Note: the PDK is modified. The flow below ran on ASAP7 with modified .lib files, in which the cells' delays, pin capacitances and power were randomly rescaled. The results are therefore not those of the original ASAP7. The other PDK files (.lef, .gds, wire RC) are unchanged.

--- src/rtl/uart_pkg.sv ---
// uart_pkg: shared definitions for the oversampling UART receiver.
//   - parity mode encodings (PARITY_NONE / PARITY_EVEN / PARITY_ODD)
//   - receiver state encoding rx_state_t
//   - frame_bits(): total line bits in one frame, start bit included
package uart_pkg;

  localparam int PARITY_NONE = 0;
  localparam int PARITY_EVEN = 1;
  localparam int PARITY_ODD  = 2;

  typedef enum logic [2:0] {
    IDLE  = 3'd0,
    START = 3'd1,
    DATA  = 3'd2,
    PAR   = 3'd3,
    STOP  = 3'd4
  } rx_state_t;

  // Start bit + data bits + optional parity bit + stop bits.
  function automatic int frame_bits(input int data_bits, input int parity,
                                    input int stop_bits);
    return 1 + data_bits + ((parity != PARITY_NONE) ? 1 : 0) + stop_bits;
  endfunction

endpackage

--- src/rtl/uart_rx_os_if.sv ---
// uart_rx_os_if: received-word bus from the UART receiver to its consumer.
//   DATA_R     last received word, held until the next frame completes
//   VALID      one-cycle strobe: DATA_R and the error flags were updated
//   PARITY_ERR parity mismatch on the last frame
//   FRAME_ERR  a stop bit sampled 0 on the last frame
//   BUSY       receiver is not idle
//   state_dbg  current receiver state, for observation only
// Handshake: VALID is a pure strobe with no ready/back-pressure. The consumer
// must capture DATA_R and the flags in the cycle VALID is high (they stay
// stable until the next VALID), and qualifies the word with the error flags.
interface uart_rx_os_if #(
  parameter int DATA_BITS = 8
);
  logic [DATA_BITS-1:0] DATA_R;
  logic                 VALID;
  logic                 PARITY_ERR;
  logic                 FRAME_ERR;
  logic                 BUSY;
  uart_pkg::rx_state_t  state_dbg;

  modport master (output DATA_R, VALID, PARITY_ERR, FRAME_ERR, BUSY, state_dbg);
  modport slave  (input  DATA_R, VALID, PARITY_ERR, FRAME_ERR, BUSY, state_dbg);
endinterface

--- src/rtl/uart_rx_sync.sv ---
// uart_rx_sync: SYNC_STAGES-deep flop chain bringing the asynchronous RX line
// into the OUT_CLK domain. Resets to 1 (line idle) so reset never looks like
// a start bit.
//   OUT_CLK  oversample clock
//   RST      synchronous reset, active-high
//   rx       asynchronous serial input
//   rx_s     synchronised line, rx delayed by SYNC_STAGES flops
module uart_rx_sync #(
  parameter int SYNC_STAGES = 2
) (
  input  logic OUT_CLK,
  input  logic RST,
  input  logic rx,
  output logic rx_s
);

  logic [SYNC_STAGES-1:0] sync_q;

  always_ff @(posedge OUT_CLK) begin
    if (RST) sync_q <= '1;
    else     sync_q <= {sync_q[SYNC_STAGES-2:0], rx};
  end

  assign rx_s = sync_q[SYNC_STAGES-1];

endmodule

--- src/rtl/uart_rx_os.sv ---
// uart_rx_os: parametrised oversampling UART receiver.
// Detects a start bit on the synchronised line, confirms it at mid start bit,
// then samples every following bit once at its midpoint (tick counter wraps
// every OVERSAMPLE cycles). Data is LSB first, optional even/odd parity,
// one or two stop bits. At the final stop-bit sample the word and error flags
// are registered and VALID strobes for one cycle; the FSM returns to IDLE at
// that point, leaving half a bit to catch a back-to-back start bit.
//   OUT_CLK  oversample clock, OVERSAMPLE x baud
//   RST      synchronous reset, active-high
//   RX       asynchronous serial line, idle high
//   bus      received-word bus (DATA_R, VALID, PARITY_ERR, FRAME_ERR, BUSY,
//            state_dbg)
module uart_rx_os
  import uart_pkg::*;
#(
  parameter int DATA_BITS   = 8,
  parameter int OVERSAMPLE  = 16,
  parameter int PARITY      = 0,
  parameter int STOP_BITS   = 1,
  parameter int SYNC_STAGES = 2
) (
  input  logic         OUT_CLK,
  input  logic         RST,
  input  logic         RX,
  uart_rx_os_if.master bus
);

  localparam int TW = $clog2(OVERSAMPLE);
  localparam int BW = $clog2(DATA_BITS);
  localparam logic [TW-1:0] TICK_MID   = TW'(OVERSAMPLE / 2 - 1);
  localparam logic [TW-1:0] TICK_LAST  = TW'(OVERSAMPLE - 1);
  localparam logic [BW-1:0] BIT_LAST   = BW'(DATA_BITS - 1);
  localparam logic [BW-1:0] STOP_LAST  = BW'(STOP_BITS - 1);
  localparam logic          HAS_PARITY = 1'(PARITY != PARITY_NONE);
  localparam logic          ODD_PARITY = 1'(PARITY == PARITY_ODD);

  logic rx_s;

  uart_rx_sync #(.SYNC_STAGES(SYNC_STAGES)) u_sync (
    .OUT_CLK (OUT_CLK),
    .RST     (RST),
    .rx      (RX),
    .rx_s    (rx_s)
  );

  rx_state_t            state_q, state_d;
  logic [TW-1:0]        tick_q, tick_d;
  logic [BW-1:0]        bit_q, bit_d;      // data bit index, then stop bit index
  logic [DATA_BITS-1:0] shift_q, shift_d;
  logic                 perr_q, perr_d;
  logic                 ferr_q, ferr_d;
  logic                 armed_q, armed_d;
  logic                 done;

  logic [DATA_BITS-1:0] data_r_q;
  logic                 valid_q, parity_err_q, frame_err_q;

  always_ff @(posedge OUT_CLK) begin
    if (RST) begin
      state_q      <= IDLE;
      tick_q       <= '0;
      bit_q        <= '0;
      shift_q      <= '0;
      perr_q       <= 1'b0;
      ferr_q       <= 1'b0;
      armed_q      <= 1'b1;
      data_r_q     <= '0;
      valid_q      <= 1'b0;
      parity_err_q <= 1'b0;
      frame_err_q  <= 1'b0;
    end else begin
      state_q <= state_d;
      tick_q  <= tick_d;
      bit_q   <= bit_d;
      shift_q <= shift_d;
      perr_q  <= perr_d;
      ferr_q  <= ferr_d;
      armed_q <= armed_d;
      valid_q <= done;
      if (done) begin
        data_r_q     <= shift_d;
        parity_err_q <= perr_d;
        frame_err_q  <= ferr_d;
      end
    end
  end

  always_comb begin
    state_d = state_q;
    tick_d  = tick_q;
    bit_d   = bit_q;
    shift_d = shift_q;
    perr_d  = perr_q;
    ferr_d  = ferr_q;
    // A line seen high re-arms start detection after a break.
    armed_d = armed_q | rx_s;
    done    = 1'b0;

    case (state_q)
      IDLE: begin
        if (!rx_s && armed_q) begin
          state_d = START;
          tick_d  = '0;
        end
      end

      START: begin
        if (tick_q == TICK_MID) begin
          if (rx_s) begin
            state_d = IDLE;          // glitch: start bit gone by mid-bit
          end else begin
            state_d = DATA;
            tick_d  = '0;
            bit_d   = '0;
            perr_d  = 1'b0;
            ferr_d  = 1'b0;
          end
        end else begin
          tick_d = tick_q + 1'b1;
        end
      end

      DATA: begin
        if (tick_q == TICK_LAST) begin
          shift_d[bit_q] = rx_s;
          tick_d         = '0;
          if (bit_q == BIT_LAST) begin
            bit_d   = '0;
            state_d = HAS_PARITY ? PAR : STOP;
          end else begin
            bit_d = bit_q + 1'b1;
          end
        end else begin
          tick_d = tick_q + 1'b1;
        end
      end

      PAR: begin
        if (tick_q == TICK_LAST) begin
          perr_d  = HAS_PARITY & (rx_s ^ (^shift_q) ^ ODD_PARITY);
          tick_d  = '0;
          bit_d   = '0;
          state_d = STOP;
        end else begin
          tick_d = tick_q + 1'b1;
        end
      end

      STOP: begin
        if (tick_q == TICK_LAST) begin
          tick_d = '0;
          ferr_d = ferr_q | ~rx_s;
          if (bit_q == STOP_LAST) begin
            done    = 1'b1;
            state_d = IDLE;
            bit_d   = '0;
            // Line still low at the last stop sample: treat as a break and
            // ignore it until it has gone high again.
            if (ferr_d && !rx_s) armed_d = 1'b0;
          end else begin
            bit_d = bit_q + 1'b1;
          end
        end else begin
          tick_d = tick_q + 1'b1;
        end
      end

      default: state_d = IDLE;
    endcase
  end

  assign bus.DATA_R     = data_r_q;
  assign bus.VALID      = valid_q;
  assign bus.PARITY_ERR = parity_err_q;
  assign bus.FRAME_ERR  = frame_err_q;
  assign bus.BUSY       = (state_q != IDLE);
  assign bus.state_dbg  = state_q;

endmodule

--- src/flat_wrapper.sv ---
// flat-port wrapper written by rule: the top's interface ports become plain ports
module uart_rx_os_flat import uart_pkg::*;
#(
  parameter int DATA_BITS   = 8,
  parameter int OVERSAMPLE  = 16,
  parameter int PARITY      = 0,
  parameter int STOP_BITS   = 1,
  parameter int SYNC_STAGES = 2
)
  (OUT_CLK, RST, RX, bus_DATA_R, bus_VALID, bus_PARITY_ERR, bus_FRAME_ERR, bus_BUSY, bus_state_dbg);
  uart_rx_os_if #(.DATA_BITS(DATA_BITS)) bus_i ();
  input  logic OUT_CLK;
  input  logic RST;
  input  logic RX;
  output wire logic [$bits(bus_i.DATA_R)-1:0] bus_DATA_R;
  output wire logic [$bits(bus_i.VALID)-1:0] bus_VALID;
  output wire logic [$bits(bus_i.PARITY_ERR)-1:0] bus_PARITY_ERR;
  output wire logic [$bits(bus_i.FRAME_ERR)-1:0] bus_FRAME_ERR;
  output wire logic [$bits(bus_i.BUSY)-1:0] bus_BUSY;
  output wire logic [$bits(bus_i.state_dbg)-1:0] bus_state_dbg;
  assign bus_DATA_R = bus_i.DATA_R;
  assign bus_VALID = bus_i.VALID;
  assign bus_PARITY_ERR = bus_i.PARITY_ERR;
  assign bus_FRAME_ERR = bus_i.FRAME_ERR;
  assign bus_BUSY = bus_i.BUSY;
  assign bus_state_dbg = bus_i.state_dbg;
  uart_rx_os #(.DATA_BITS(DATA_BITS), .OVERSAMPLE(OVERSAMPLE), .PARITY(PARITY), .STOP_BITS(STOP_BITS), .SYNC_STAGES(SYNC_STAGES)) u_core (.OUT_CLK(OUT_CLK), .RST(RST), .RX(RX), .bus(bus_i));
endmodule
--- config.mk ---
export PLATFORM = asap7
export DESIGN_NAME = uart_rx_os_flat
export DESIGN_NICKNAME = d
export VERILOG_FILES = /design/src/rtl/uart_pkg.sv /design/src/rtl/uart_rx_os_if.sv /design/src/rtl/uart_rx_sync.sv /design/src/rtl/uart_rx_os.sv /design/src/flat_wrapper.sv
export SDC_FILE = /design/constraint.sdc
export NUM_CORES = 1
export LEC_CHECK = 0
export BUFFER_PORTS_ARGS = -buffer_cell BUFx4_ASAP7_75t_R
export CAP_MARGIN = 20
export CORE_MARGIN = 1
export CORE_UTILIZATION = 59
export CORNER = WC
export CTS_CLUSTER_SIZE = 25
export DETAILED_ROUTE_END_ITERATION = 6
export PLACE_DENSITY = 0.81
export SLEW_MARGIN = 30
export SYNTH_ARGS = -nofsm -noshare
export SYNTH_HDL_FRONTEND = slang
export SYNTH_HIERARCHICAL = 1
export SYNTH_MINIMUM_KEEP_SIZE = 0
export SYNTH_SLANG_ARGS = --single-unit
export WC_NLDM_LIB_FILES = /design/modified/asap7sc7p5t_AO_RVT_SS_nldm_211120.lib /design/modified/asap7sc7p5t_INVBUF_RVT_SS_nldm_220122.lib /design/modified/asap7sc7p5t_OA_RVT_SS_nldm_211120.lib /design/modified/asap7sc7p5t_SIMPLE_RVT_SS_nldm_211120.lib /design/modified/asap7sc7p5t_SEQ_RVT_SS_nldm_220123.lib
--- constraint.sdc ---
# times in ps, capacitances in fF
create_clock -name OUT_CLK -period 500 [get_ports OUT_CLK]
set_input_delay 50 -clock OUT_CLK [delete_from_list [all_inputs] [get_ports OUT_CLK]]
set_output_delay 50 -clock OUT_CLK [all_outputs]
set_load 10 [all_outputs]
--- asap7_excerpts/config.mk ---
# Some lines of asap7/config.mk
# A value set with ?= is a default, which the design's own settings replace.
export DONT_USE_CELLS          = *x1p*_ASAP7* *xp*_ASAP7*
export DONT_USE_CELLS          += SDF* ICG*
export MIN_ROUTING_LAYER       ?= M2
export MIN_CLK_ROUTING_LAYER   ?= M4
export MAX_ROUTING_LAYER       ?= M7
--- asap7_excerpts/tech.lef ---
# Some lines of asap7/lef/asap7_tech_1x_201209.lef
LAYER M1
  TYPE ROUTING ;
  DIRECTION VERTICAL ;
  PITCH 0.036 ;
  WIDTH 0.018 ;
END M1
LAYER M2
  TYPE ROUTING ;
  DIRECTION HORIZONTAL ;
  WIDTH 0.018 ;
  PITCH 0.045 0.036 ;
END M2
LAYER M3
  TYPE ROUTING ;
  DIRECTION VERTICAL ;
  PITCH 0.036 ;
  WIDTH 0.018 ;
END M3
LAYER M4
  TYPE ROUTING ;
  DIRECTION HORIZONTAL ;
  PITCH 0.048 ;
  WIDTH 0.024 ;
END M4
LAYER M5
  TYPE ROUTING ;
  DIRECTION VERTICAL ;
  PITCH 0.048 ;
  WIDTH 0.024 ;
END M5
LAYER M6
  TYPE ROUTING ;
  DIRECTION HORIZONTAL ;
  PITCH 0.064 ;
  WIDTH 0.032 ;
END M6
LAYER M7
  TYPE ROUTING ;
  DIRECTION VERTICAL ;
  PITCH 0.064 ;
  WIDTH 0.032 ;
  TYPE ROUTING ;
  DIRECTION VERTICAL ;
END M7
# Some lines of asap7/lef/asap7sc7p5t_28_R_1x_220121a.lef
SITE asap7sc7p5t
  CLASS CORE ;
  SIZE 0.054 BY 0.270 ;
END asap7sc7p5t
--- asap7_excerpts/setRC.tcl ---
# Some lines of asap7/setRC.tcl
# Resistance in kohm and capacitance in fF, per um of wire. Final timing uses extracted values instead.
set_layer_rc -layer M2 -resistance 4.62311E-02 -capacitance 1.84542E-01
set_layer_rc -layer M3 -resistance 3.63251E-02 -capacitance 1.53955E-01
set_layer_rc -layer M4 -resistance 2.03083E-02 -capacitance 1.89434E-01
set_layer_rc -layer M5 -resistance 1.93005E-02 -capacitance 1.71593E-01
set_layer_rc -layer M6 -resistance 1.18619E-02 -capacitance 1.76146E-01
set_layer_rc -layer M7 -resistance 1.25311E-02 -capacitance 1.47030E-01
set_wire_rc -signal -resistance 3.23151E-02 -capacitance 1.73323E-01
set_wire_rc -clock -resistance 5.13971E-02 -capacitance 1.44549E-01
--- asap7_excerpts/modified/cells.lib ---
/* modified .lib (not the original values) */
/* An excerpt, not the whole library; the values are the modified ones that the flow read. Cells:
   for some kinds of gate, the type with the most total area after synthesis. It also covers part of
   the worst setup path after synthesis. Delay tables are given for some arcs of that path, cut to
   the rows and columns near its slews and loads. The other tables are samples, cut to their first
   index points. All files have the units and conditions of the first. Other cells, attributes and
   tables are omitted. */
/* /design/modified/asap7sc7p5t_AO_RVT_SS_nldm_211120.lib (modified) */
library (asap7sc7p5t_AO_RVT_SS_nldm_211120) {
  delay_model : table_lookup;
  capacitive_load_unit (1,ff);
  leakage_power_unit : "1pW";
  time_unit : "1ps";
  voltage_unit : "1V";
  nom_voltage : 0.63;
  lu_table_template (delay_template_7x7_x1) {
    variable_1 : input_net_transition;
    variable_2 : total_output_net_capacitance;
  }
  cell (AOI211x1_ASAP7_75t_R) {
    area : 0.17496;
    leakage_power () {
      value : 1002.1;
    }
    pin (Y) {
      direction : output;
      function : "(!A1 * !B * !C) + (!A2 * !B * !C)";
      max_capacitance : 46.08;
      timing () {
        related_pin : "A1";
        timing_sense : negative_unate;
        timing_type : combinational;
        cell_rise (delay_template_7x7_x1) {
          index_1 ("5, 10");
          index_2 ("0.72, 1.44, 2.88");
          values ( \
            "12.9624, 17.4882, 26.5018", \
            "13.8811, 18.4105, 27.4304" \
          );
        }
      }
    }
    pin (A1) {
      direction : input;
      capacitance : 0.829197;
      rise_capacitance : 0.826366;
      fall_capacitance : 0.829197;
    }
    pin (A2) {
      direction : input;
      capacitance : 0.91872;
      rise_capacitance : 0.908363;
      fall_capacitance : 0.91872;
    }
    pin (B) {
      direction : input;
      capacitance : 0.893926;
      rise_capacitance : 0.884406;
      fall_capacitance : 0.893926;
    }
    pin (C) {
      direction : input;
      capacitance : 0.985806;
      rise_capacitance : 0.985806;
      fall_capacitance : 0.982698;
    }
  }
}
/* /design/modified/asap7sc7p5t_INVBUF_RVT_SS_nldm_220122.lib (modified) */
library (asap7sc7p5t_INVBUF_RVT_SS_nldm_211120) {
  lu_table_template (delay_template_7x7_x1) {
    variable_1 : input_net_transition;
    variable_2 : total_output_net_capacitance;
  }
  power_lut_template (power_template_7x7_x1) {
    variable_1 : input_transition_time;
    variable_2 : total_output_net_capacitance;
  }
  cell (BUFx2_ASAP7_75t_R) {
    area : 0.0729;
    leakage_power () {
      value : 1338.99;
    }
    pin (Y) {
      direction : output;
      function : "A";
      max_capacitance : 92.16;
    }
    pin (A) {
      direction : input;
      capacitance : 0.521695;
      rise_capacitance : 0.521695;
      fall_capacitance : 0.521566;
    }
  }
  cell (BUFx6f_ASAP7_75t_R) {
    area : 0.1458;
    pin (Y) {
      direction : output;
      function : "A";
      max_capacitance : 184.32;
      timing () {
        related_pin : "A";
        timing_sense : positive_unate;
        timing_type : combinational;
        cell_fall (delay_template_7x7_x1) {
          index_1 ("10, 20, 40");
          index_2 ("2.88, 5.76, 11.52, 23.04");
          values ( \
            "20.2601, 22.9145, 27.3814, 35.3853", \
            "23.0466, 25.754, 30.2705, 38.2666", \
            "28.551, 31.277, 35.7698, 43.7374" \
          );
        }
      }
    }
    pin (A) {
      direction : input;
      capacitance : 1.15282;
      rise_capacitance : 1.15282;
      fall_capacitance : 1.15156;
    }
  }
  cell (INVx1_ASAP7_75t_R) {
    area : 0.04374;
    leakage_power () {
      value : 537.44;
    }
    pin (Y) {
      direction : output;
      function : "!A";
      max_capacitance : 46.08;
      timing () {
        related_pin : "A";
        timing_sense : negative_unate;
        timing_type : combinational;
        cell_rise (delay_template_7x7_x1) {
          index_1 ("5, 10, 20");
          index_2 ("0.72, 1.44");
          values ( \
            "7.94882, 11.6986", \
            "9.3644, 13.1401", \
            "12.168, 16.023" \
          );
        }
      }
      internal_power () {
        related_pin : "A";
        rise_power (power_template_7x7_x1) {
          index_1 ("5, 10, 20");
          index_2 ("0.72, 1.44, 2.88");
          values ( \
            "0.0824554, 0.0837283, 0.0846332", \
            "0.0800983, 0.0819127, 0.0829793", \
            "0.0773975, 0.0786519, 0.0799886" \
          );
        }
      }
    }
    pin (A) {
      direction : input;
      capacitance : 0.486163;
      rise_capacitance : 0.486163;
      fall_capacitance : 0.485614;
    }
  }
}
/* /design/modified/asap7sc7p5t_OA_RVT_SS_nldm_211120.lib (modified) */
library (asap7sc7p5t_OA_RVT_SS_nldm_211120) {
  lu_table_template (delay_template_7x7_x1) {
    variable_1 : input_net_transition;
    variable_2 : total_output_net_capacitance;
  }
  cell (OA211x2_ASAP7_75t_R) {
    area : 0.11664;
    leakage_power () {
      value : 1212.15;
    }
    pin (Y) {
      direction : output;
      function : "(A1 * B * C) + (A2 * B * C)";
      max_capacitance : 92.16;
      timing () {
        related_pin : "A1";
        timing_sense : positive_unate;
        timing_type : combinational;
        cell_rise (delay_template_7x7_x1) {
          index_1 ("5, 10, 20");
          index_2 ("1.44, 2.88");
          values ( \
            "23.8354, 27.9458", \
            "24.7095, 28.8098", \
            "26.5751, 30.6874" \
          );
        }
      }
    }
    pin (A1) {
      direction : input;
      capacitance : 0.493245;
      rise_capacitance : 0.490559;
      fall_capacitance : 0.493245;
    }
    pin (A2) {
      direction : input;
      capacitance : 0.524729;
      rise_capacitance : 0.524729;
      fall_capacitance : 0.524239;
    }
    pin (B) {
      direction : input;
      capacitance : 0.397787;
      rise_capacitance : 0.397787;
      fall_capacitance : 0.392329;
    }
    pin (C) {
      direction : input;
      capacitance : 0.40892;
      rise_capacitance : 0.40892;
      fall_capacitance : 0.401413;
    }
  }
}
/* /design/modified/asap7sc7p5t_SIMPLE_RVT_SS_nldm_211120.lib (modified) */
library (asap7sc7p5t_SIMPLE_RVT_SS_nldm_211120) {
  lu_table_template (delay_template_7x7_x1) {
    variable_1 : input_net_transition;
    variable_2 : total_output_net_capacitance;
  }
  power_lut_template (power_template_7x7_x1) {
    variable_1 : input_transition_time;
    variable_2 : total_output_net_capacitance;
  }
  cell (AND3x1_ASAP7_75t_R) {
    area : 0.08748;
    leakage_power () {
      value : 1417.33;
    }
    pin (Y) {
      direction : output;
      function : "(A * B * C)";
      max_capacitance : 46.08;
    }
    pin (A) {
      direction : input;
      capacitance : 0.449908;
      rise_capacitance : 0.448578;
      fall_capacitance : 0.449908;
    }
    pin (B) {
      direction : input;
      capacitance : 0.419129;
      rise_capacitance : 0.419129;
      fall_capacitance : 0.411627;
    }
    pin (C) {
      direction : input;
      capacitance : 0.418481;
      rise_capacitance : 0.418481;
      fall_capacitance : 0.409529;
    }
  }
  cell (AND3x2_ASAP7_75t_R) {
    area : 0.10206;
    pin (Y) {
      direction : output;
      function : "(A * B * C)";
      max_capacitance : 92.16;
      timing () {
        related_pin : "B";
        timing_sense : positive_unate;
        timing_type : combinational;
        cell_rise (delay_template_7x7_x1) {
          index_1 ("5, 10, 20, 40");
          index_2 ("1.44, 2.88");
          values ( \
            "42.2181, 49.0972", \
            "43.5745, 50.4775", \
            "46.0805, 52.9852", \
            "51.24, 57.982" \
          );
        }
      }
    }
    pin (A) {
      direction : input;
      capacitance : 0.449416;
      rise_capacitance : 0.449275;
      fall_capacitance : 0.449416;
    }
    pin (B) {
      direction : input;
      capacitance : 0.417775;
      rise_capacitance : 0.417775;
      fall_capacitance : 0.40997;
    }
    pin (C) {
      direction : input;
      capacitance : 0.444622;
      rise_capacitance : 0.444622;
      fall_capacitance : 0.435941;
    }
  }
  cell (NAND2x1_ASAP7_75t_R) {
    area : 0.08748;
    leakage_power () {
      value : 979.104;
    }
    pin (Y) {
      direction : output;
      function : "(!A) + (!B)";
      max_capacitance : 46.08;
      timing () {
        related_pin : "B";
        timing_sense : negative_unate;
        timing_type : combinational;
        cell_rise (delay_template_7x7_x1) {
          index_1 ("10, 20");
          index_2 ("0.72, 1.44");
          values ( \
            "8.9351, 12.1045", \
            "11.2307, 14.2846" \
          );
        }
      }
      internal_power () {
        related_pin : "B";
        rise_power (power_template_7x7_x1) {
          index_1 ("5, 10, 20");
          index_2 ("0.72, 1.44, 2.88");
          values ( \
            "0.188897, 0.194806, 0.199104", \
            "0.181139, 0.188538, 0.193662", \
            "0.175115, 0.179106, 0.186576" \
          );
        }
      }
    }
    pin (A) {
      direction : input;
      capacitance : 0.869405;
      rise_capacitance : 0.869405;
      fall_capacitance : 0.838875;
    }
    pin (B) {
      direction : input;
      capacitance : 0.868977;
      rise_capacitance : 0.868891;
      fall_capacitance : 0.868977;
    }
  }
  cell (NOR2x1_ASAP7_75t_R) {
    area : 0.08748;
    leakage_power () {
      value : 1501.31;
    }
    pin (Y) {
      direction : output;
      function : "(!A * !B)";
      max_capacitance : 46.08;
      timing () {
        related_pin : "A";
        timing_sense : negative_unate;
        timing_type : combinational;
        cell_rise (delay_template_7x7_x1) {
          index_1 ("5, 10, 20");
          index_2 ("0.72, 1.44, 2.88");
          values ( \
            "8.36682, 11.1569, 16.6761", \
            "9.34608, 12.1568, 17.6987", \
            "11.0413, 13.8731, 19.4487" \
          );
        }
      }
    }
    pin (A) {
      direction : input;
      capacitance : 0.911999;
      rise_capacitance : 0.885699;
      fall_capacitance : 0.911999;
    }
    pin (B) {
      direction : input;
      capacitance : 0.926984;
      rise_capacitance : 0.926984;
      fall_capacitance : 0.925313;
    }
  }
  cell (OR3x1_ASAP7_75t_R) {
    area : 0.08748;
    leakage_power () {
      value : 1321.91;
    }
    pin (Y) {
      direction : output;
      function : "(A) + (B) + (C)";
      max_capacitance : 46.08;
    }
    pin (A) {
      direction : input;
      capacitance : 0.411884;
      rise_capacitance : 0.411884;
      fall_capacitance : 0.411329;
    }
    pin (B) {
      direction : input;
      capacitance : 0.383177;
      rise_capacitance : 0.378232;
      fall_capacitance : 0.383177;
    }
    pin (C) {
      direction : input;
      capacitance : 0.383568;
      rise_capacitance : 0.376868;
      fall_capacitance : 0.383568;
    }
  }
  cell (OR4x1_ASAP7_75t_R) {
    area : 0.10206;
    pin (Y) {
      direction : output;
      function : "(A) + (B) + (C) + (D)";
      max_capacitance : 46.08;
      timing () {
        related_pin : "B";
        timing_sense : positive_unate;
        timing_type : combinational;
        cell_fall (delay_template_7x7_x1) {
          index_1 ("40, 80");
          index_2 ("0.72, 1.44, 2.88, 5.76");
          values ( \
            "59.0414, 65.2272, 75.1378, 91.5424", \
            "66.694, 73.026, 83.041, 99.4671" \
          );
        }
      }
      timing () {
        related_pin : "D";
        timing_sense : positive_unate;
        timing_type : combinational;
        cell_fall (delay_template_7x7_x1) {
          index_1 ("20, 40");
          index_2 ("1.44, 2.88, 5.76");
          values ( \
            "64.7024, 74.5956, 90.9813", \
            "67.8328, 77.7182, 94.1033" \
          );
        }
      }
    }
    pin (A) {
      direction : input;
      capacitance : 0.415491;
      rise_capacitance : 0.415491;
      fall_capacitance : 0.413378;
    }
    pin (B) {
      direction : input;
      capacitance : 0.38241;
      rise_capacitance : 0.377611;
      fall_capacitance : 0.38241;
    }
    pin (C) {
      direction : input;
      capacitance : 0.37939;
      rise_capacitance : 0.37346;
      fall_capacitance : 0.37939;
    }
    pin (D) {
      direction : input;
      capacitance : 0.39371;
      rise_capacitance : 0.386468;
      fall_capacitance : 0.39371;
    }
  }
}
/* /design/modified/asap7sc7p5t_SEQ_RVT_SS_nldm_220123.lib (modified) */
library (asap7sc7p5t_SEQ_RVT_SS_nldm_220123) {
  lu_table_template (delay_template_7x7) {
    variable_1 : input_net_transition;
    variable_2 : total_output_net_capacitance;
  }
  power_lut_template (passive_power_template_7x1) {
    variable_1 : input_transition_time;
  }
  cell (DFFHQNx1_ASAP7_75t_R) {
    area : 0.2916;
    leakage_power () {
      value : 1888.94;
    }
    pin (QN) {
      direction : output;
      function : "IQN";
      max_capacitance : 46.08;
      timing () {
        related_pin : "CLK";
        timing_sense : non_unate;
        timing_type : rising_edge;
        cell_fall (delay_template_7x7) {
          index_1 ("5, 10");
          index_2 ("2.88, 5.76");
          values ( \
            "83.103, 100.619", \
            "84.779, 102.3" \
          );
        }
      }
    }
    pin (CLK) {
      direction : input;
      capacitance : 0.339445;
      rise_capacitance : 0.339391;
      fall_capacitance : 0.339445;
      internal_power () {
        when : "(!D * !QN)";
        fall_power (passive_power_template_7x1) {
          index_1 ("5, 10");
          values ( \
            "0.631823, 0.628879" \
          );
        }
      }
    }
    pin (D) {
      direction : input;
      capacitance : 0.398792;
      rise_capacitance : 0.398792;
      fall_capacitance : 0.394179;
    }
    ff (IQN,IQNN) {
      clocked_on : "CLK";
      next_state : "!D";
    }
  }
}
(results with the modified .lib)
Word-level counts from Yosys, hierarchy flattened:

Cells that the tools add are included.

* add/subtract/negate cells: 2
* magnitude comparators: 2
* equal/unequal tests: 16
* muxes and demuxes: 42
* bitwise logic cells: 3
* reductions and logical operators: 13

Operators with widths (number)
* $mux W3: 14
* $mux W4: 4
* $mux W8: 2
* $pmux W3 S5: 1
* $mux W1: 14
* $ne A2 B1 Y1 const B: 7
* $pmux W3 S4: 1
* $pmux W4 S3: 1
* $bwmux W8: 1
* $reduce_and A7 Y1: 1
* $eq A3 B2 Y1 const B: 2
* $eq A3 B3 Y1 const B: 2
* $logic_not A3 Y1: 2
* $reduce_and A6 Y1: 1
* $reduce_bool A3 Y1: 2
* $add A4 B1 Y4 const B: 1
* $eq A4 B3 Y1 const B: 1
* $eq A4 B4 Y1 const B: 1
* $lt A3 B4 Y1 const B: 1
* $pmux W1 S2: 2
* $reduce_bool A4 Y1: 1
* $add A3 B1 Y3 const B: 1
* $demux W1 S3: 1
* $eq A3 B1 Y1 const B: 1
* 10 further kinds: 13

* flip-flop bits (word level): 34
* output and inout port bits: 15
* word-level logic and storage cells: 90

Logic depth before layout (Yosys ltp):

* depth in word-level cells: 7
* mapped depth: 7

Modules after synthesis:

Netlist, hierarchy kept.

By module, submodules not included
* uart_rx_os: times used 1, cells an instance 199, area an instance 24.917 µm²
* uart_rx_sync: times used 1, cells an instance 7, area an instance 0.991 µm²

Least setup slack after synthesis:

No wires, ideal clock.

* path type: register -> register
* start point: reg u_core.tick_q[0]
* end point: reg u_core.data_r_q[7] (netlist: u_core/bus.DATA_R[7])
* data arrival time: 349.6 ps
* required time: 473.3 ps
* path slack: 123.7 ps
* stages on the path, launching flop included: 7
* clock period less this slack: 376.3 ps
* cell sequence: DFFHQNx1 > OR4x1 > OR4x1 > OR2x2 > BUFx6f > NAND2x1 > AND3x2

* longest elaborated chain between the ends: 3
* elaborated cells on any way between the ends: 5

Ends and longest elaborated chain
* start, declared: RTL line uart_rx_os.sv:47 `logic [TW-1:0] tick_q, tick_d;`
* start signal, assigned: RTL line uart_rx_os.sv:73 `tick_q <= tick_d;`
* $eq A4 B4 Y1 (*): RTL line uart_rx_os.sv:124, uart_rx_os.sv:150
* $mux W8 / $mux W1 (equally long branches): RTL line uart_rx_os.sv:124, uart_rx_os.sv:150
* $mux W8 / $mux W1 (equally long branches): RTL line uart_rx_os.sv:99 `case (state_q)`
* end signal, assigned: RTL line uart_rx_os.sv:81 `data_r_q <= shift_d;`
* end, declared: RTL line uart_rx_os.sv:55 `logic [DATA_BITS-1:0] data_r_q;`

Mark *: on every way between the ends. The rest lies on a longest branch, timed or not.
A chain may end at the register's enable or synchronous reset.

Worst setup path after layout:

Ends and elaborated chain as after synthesis.

The excerpt's cells in the synthesized netlist:

Instances and area
* DFFHQNx1: number 34, area 9.914 µm²
* NAND2x1: number 18, area 1.575 µm²
* INVx1: number 26, area 1.137 µm²
* AND3x1: number 12, area 1.050 µm²
* OA211x2: number 8, area 0.933 µm²
* OR3x1: number 10, area 0.875 µm²
* BUFx2: number 11, area 0.802 µm²
* AOI211x1: number 4, area 0.700 µm²
* NOR2x1: number 8, area 0.700 µm²
* BUFx6f: number 4, area 0.583 µm²
* AND3x2: number 2, area 0.204 µm²
* OR4x1: number 2, area 0.204 µm²
* types not in the excerpt (19): number 67, area 7.232 µm²
* all cells: number 206, area 25.909 µm²

Slew, load and delay along the worst setup path after synthesis:

No wires, ideal clock.

* path type: register -> register
* clock arrival at the launching flip-flop: 0.0 ps

Arcs
* DFFHQNx1: pins CLK to QN, edge in and out rise to fall, input transition 0.0 ps, fanout 6, load 3.98 fF, arc delay 88.1 ps
* OR4x1: pins B to Y, edge in and out fall to fall, input transition 60.0 ps, fanout 6, load 2.26 fF, arc delay 74.8 ps
* OR4x1: pins D to Y, edge in and out fall to fall, input transition 37.9 ps, fanout 3, load 1.72 fF, arc delay 69.4 ps
* OR2x2: pins B to Y, edge in and out fall to fall, input transition 33.5 ps, fanout 1, load 1.15 fF, arc delay 41.1 ps
* BUFx6f: pins A to Y, edge in and out fall to fall, input transition 16.0 ps, fanout 9, load 8.81 fF, arc delay 27.0 ps
* NAND2x1: pins B to Y, edge in and out fall to rise, input transition 17.6 ps, fanout 1, load 0.42 fF, arc delay 9.4 ps
* AND3x2: pins B to Y, edge in and out rise to rise, input transition 14.5 ps, fanout 1, load 0.40 fF, arc delay 39.7 ps

* data arrival time: 349.6 ps
* required time: 473.3 ps
* path slack: 123.7 ps

(results with the modified .lib)
==> impl_metrics.yaml <==
critical_path:
  start_kind: "flop"
  crit_type: "reg2reg"
  worst-r2r-setup-slack_ps: 77
  cp.required_ps: 538
  crit_start: "u_core/tick_q[0]$_SDFFE_PP0P_"
  cp.arrival_ps: 461
  endpoint_kind: "flop"
  crit_fanout: 18
  rr_startpoint: "u_core/tick_q[0]$_SDFFE_PP0P_"
  rr_endpoint: "u_core/bus.DATA_R[7]$_SDFFE_PP0P_"
  r2r_cells: 5
drt:
  wl_per_cell_um: 1.614
  m3_length_um: 220
  routed-wl-m4_um: 34
  drt_wl_total_um: 426
  vias: 1760
  drc: 0
  dr.pass1.iters: 3
  avgViaCountPerCell: 6.667
  antenna_left: 0
  drt_iter0_drc: 31
  drt-m2-wl_um: 160
clock_network:
  cts_setup_buffers: 0
  cts_max_level: 2
  cts.path.max_buffers: 2
  cts_buffers: 5
  insertion_delay_ps: 58
  clock-sinks: 34
  clk_pin_slew_worst_paths_ps: 35
  cts_hold_repair.buffers: 0
  post_cts_resized: 0
  cts-root-buf: "BUFx2"
  cts_tree: "built"
die:
  rows: 24
  fp.dieH_um: 8.626
  io_pins: 18
  die_area_um2: 74.41
  initial_core_util_pct: 60.69
  die_w_um: 8.626
  core_area_um2: 42.69
global_route:
  grt_pass1_vias: 1666
  grt_pass1_wl_um: 716
  overflow: 0
  grtUsageTotal_pct: 7.355
  grt_max_degree: 26
pwr:
  ir_drop_mv: 1.051
  power.leakage_nw: 288.7
  power.density_mw_per_mm2: 5254
  netSwitchingFraction_pct: 23.43
  p_switching_mw: 0.03482
  power.internal_mw: 0.1135
  comb_power_share_pct: 16.3
  p_clk_share_pct: 21.2
  sequentialPowerShare_pct: 62.4
run:
  drv_cap: 0
sta:
  relSlewSlack_pct: 42.48
  final-hold-violation-count: 0
  tightest_slew_ps: 184.1
  setup_tns_ps: 0
  finalSetupViolations: 0
  min_period_over_period_pct: 84.67
  rsz0062_at_grt: "no"
  slew_viol_final: 0
  post-route-min-period_ps: 423.4
  finClkSkew_ps: 5.069
  max_freq_ghz: 2.362
placed_design:
  dp.cells: 256
  io_buffers: 17
  routabilityCongestion: 0.5004
  dp_hpwl_um: 310.4
final_layout:
  final_util_pct: 66.26
  syn_to_final_growth_pct: 9.171
  drive_gt1_share_pct: 29.17
  num_antenna_cells: 0
  final_cells: 264
  nets: 218
synthesis:
  yosysWarnings: 34
  synthCells: 206
  ys_seq_area_share_pct: 38.27
  yosys.area.top_type: "DFFHQNx1"
  synth_top_cell_area_share_pct: 38.27
  netlist_area_um2: 25.91
  synth.avg_cell_area_um2: 0.1258
  synth.distinct_cells: 31
  synth_fp_nets: 209
  ys_ff_latch: 34
  ys_top_cells_by_area: "DFFHQNx1 38%, NAND2x1 6.1%, INVx1 4.4%"
run_status:
  status: "finished, final reports clean"
hold_path:
  min_to: "u_core/bus.state_dbg[1]$_SDFFE_PP0P_"
  hp-start: "RST"
  hp-class: "in2reg"
  holdPathStages: 2
-- placed cells by master, fill, tap and decap left out --
| cell | count |
|---|---|
| OR5x1 | 1 |
| OR4x1 | 2 |
| AOI221x1 | 1 |
| AND2x2 | 6 |
| OR2x2 | 8 |
| AND3x1 | 12 |
| INVx1 | 26 |
| NAND3x1 | 2 |
| BUFx2 | 7 |
| NAND2x1 | 18 |
| AO221x1 | 2 |
| NOR2x2 | 1 |
| AND5x1 | 4 |
| AOI21x1 | 6 |
| DFFHQNx1 | 34 |
| BUFx4f | 1 |
| AOI211x1 | 4 |
| OR5x2 | 1 |
| AO21x1 | 7 |
| AND4x1 | 4 |
| BUFx3 | 1 |
| INVx2 | 1 |
| OA211x2 | 8 |
| AND3x2 | 2 |
| INVx4 | 1 |
| OR4x2 | 1 |
| NOR3x1 | 1 |
| NOR2x1 | 8 |
| BUFx4 | 17 |
| OAI21x1 | 6 |
| AO32x1 | 5 |
| OA21x2 | 8 |
| OR3x1 | 10 |
-- flip-flops by register name, summed over array words and instances (netlist names) --
| register | cells |
|---|---|
| u_core/u_sync/sync_q | 2 |
| u_core/bus.VALID | 1 |
| u_core/perr_q | 1 |
| u_core/tick_q | 4 |
| u_core/bus.PARITY_ERR | 1 |
| u_core/armed_q | 1 |
| u_core/shift_q | 8 |
| u_core/bus.state_dbg | 3 |
| u_core/bus.FRAME_ERR | 1 |
| u_core/bit_q | 3 |
| u_core/ferr_q | 1 |
| u_core/bus.DATA_R | 8 |
-- layer usage --
layer	track usage (%)	up-vias	share of wire, %
M1	-	725	-
M2	15.13	944	38
M3	14.97	79	52
M4	2.940	12	8.0
M5	2.680	0	2.6
M6	0	0	0
M7	0	-	0
-- power by group through the flow --
| stage | sequential (mW) | clock, mW | combinational [mW] |
|---|---|---|---|
| after floorplan | 0.0950 | 0 | 0.0233 |
| after global routing | 0.0928 | 0.0339 | 0.0251 |
| after global placement | 0.0962 | 0 | 0.0237 |
| after detailed placement | 0.0962 | 0 | 0.0241 |
| final | 0.0928 | 0.0315 | 0.0243 |
| after CTS | 0.0927 | 0.0321 | 0.0243 |
-- synth_stat cells, drive strengths merged --
library cell / number
AND2: 6
AND3: 14
AND4: 4
AND5: 4
AO21: 7
AO221: 2
AO32: 5
AOI21: 6
AOI211: 4
AOI221: 1
BUF: 17
DFFHQN: 34
INV: 27
NAND2: 18
NAND3: 2
NOR2: 9
NOR3: 1
OA21: 8
OA211: 8
OAI21: 6
OR2: 8
OR3: 10
OR4: 3
OR5: 2
-- kinds of logic after synthesis --
group	Yosys count	synth area share, %
and+or+nand+nor	81	29.71
AOI/OAI and AO/OA	47	21.38
buffers and inverters	44	10.64
DFF	34	38.27
-- how the worst max path moves through the flow --
| stage | depth (start not counted) | end | slack, ps |
|---|---|---|---|
| 6_report | 5 | u_core/bus.DATA_R[7]$_SDFFE_PP0P_ | 77 |
| 5_1_grt | 5 | u_core/bus.DATA_R[7]$_SDFFE_PP0P_ | 66 |
| 4_1_cts | 5 | u_core/bus.DATA_R[7]$_SDFFE_PP0P_ | 79 |
| 3_5_place_dp | 5 | u_core/bus.DATA_R[7]$_SDFFE_PP0P_ | 82 |
| 3_3_place_gp | 5 | u_core/bus.DATA_R[7]$_SDFFE_PP0P_ | 91 |
| 2_1_floorplan | 6 | u_core/bus.DATA_R[7]$_SDFFE_PP0P_ | 124 |
-- critical path, cell delays in order, from the launching register on --
cell	delay (ps)
DFFHQNx1	103
OR4x1	83
OR4x1	72
OR2x2	81
NAND2x1	19
AND3x2	42
-- per-stage QoR --
step / hold WS [ps] / instance area, um2 / setup WS [ps] / power [mW]
2_1_floorplan: 41.30 / 25.91 / 123.7 / 0.1182
3_3_place_gp: 57.08 / 27.63 / 90.52 / 0.1200
3_5_place_dp: 58.22 / 27.63 / 81.91 / 0.1204
4_1_cts: 15.80 / 28.29 / 78.57 / 0.1491
5_1_grt: 13.50 / 28.29 / 65.80 / 0.1518
6_report: 16.60 / 28.29 / 76.65 / 0.1486
-- cell type report --
cell class	instances	area, um2
Inverter	27	1.196
Tap cell	48	1.400
Timing Repair Buffer	19	1.881
Clock inverter	1	0.08748
Fill cell	229	14.41
Multi-Input combinational cell	128	13.24
Sequential cell	34	9.914
Clock buffer	7	0.5686
(Power assumes the default switching activity.)
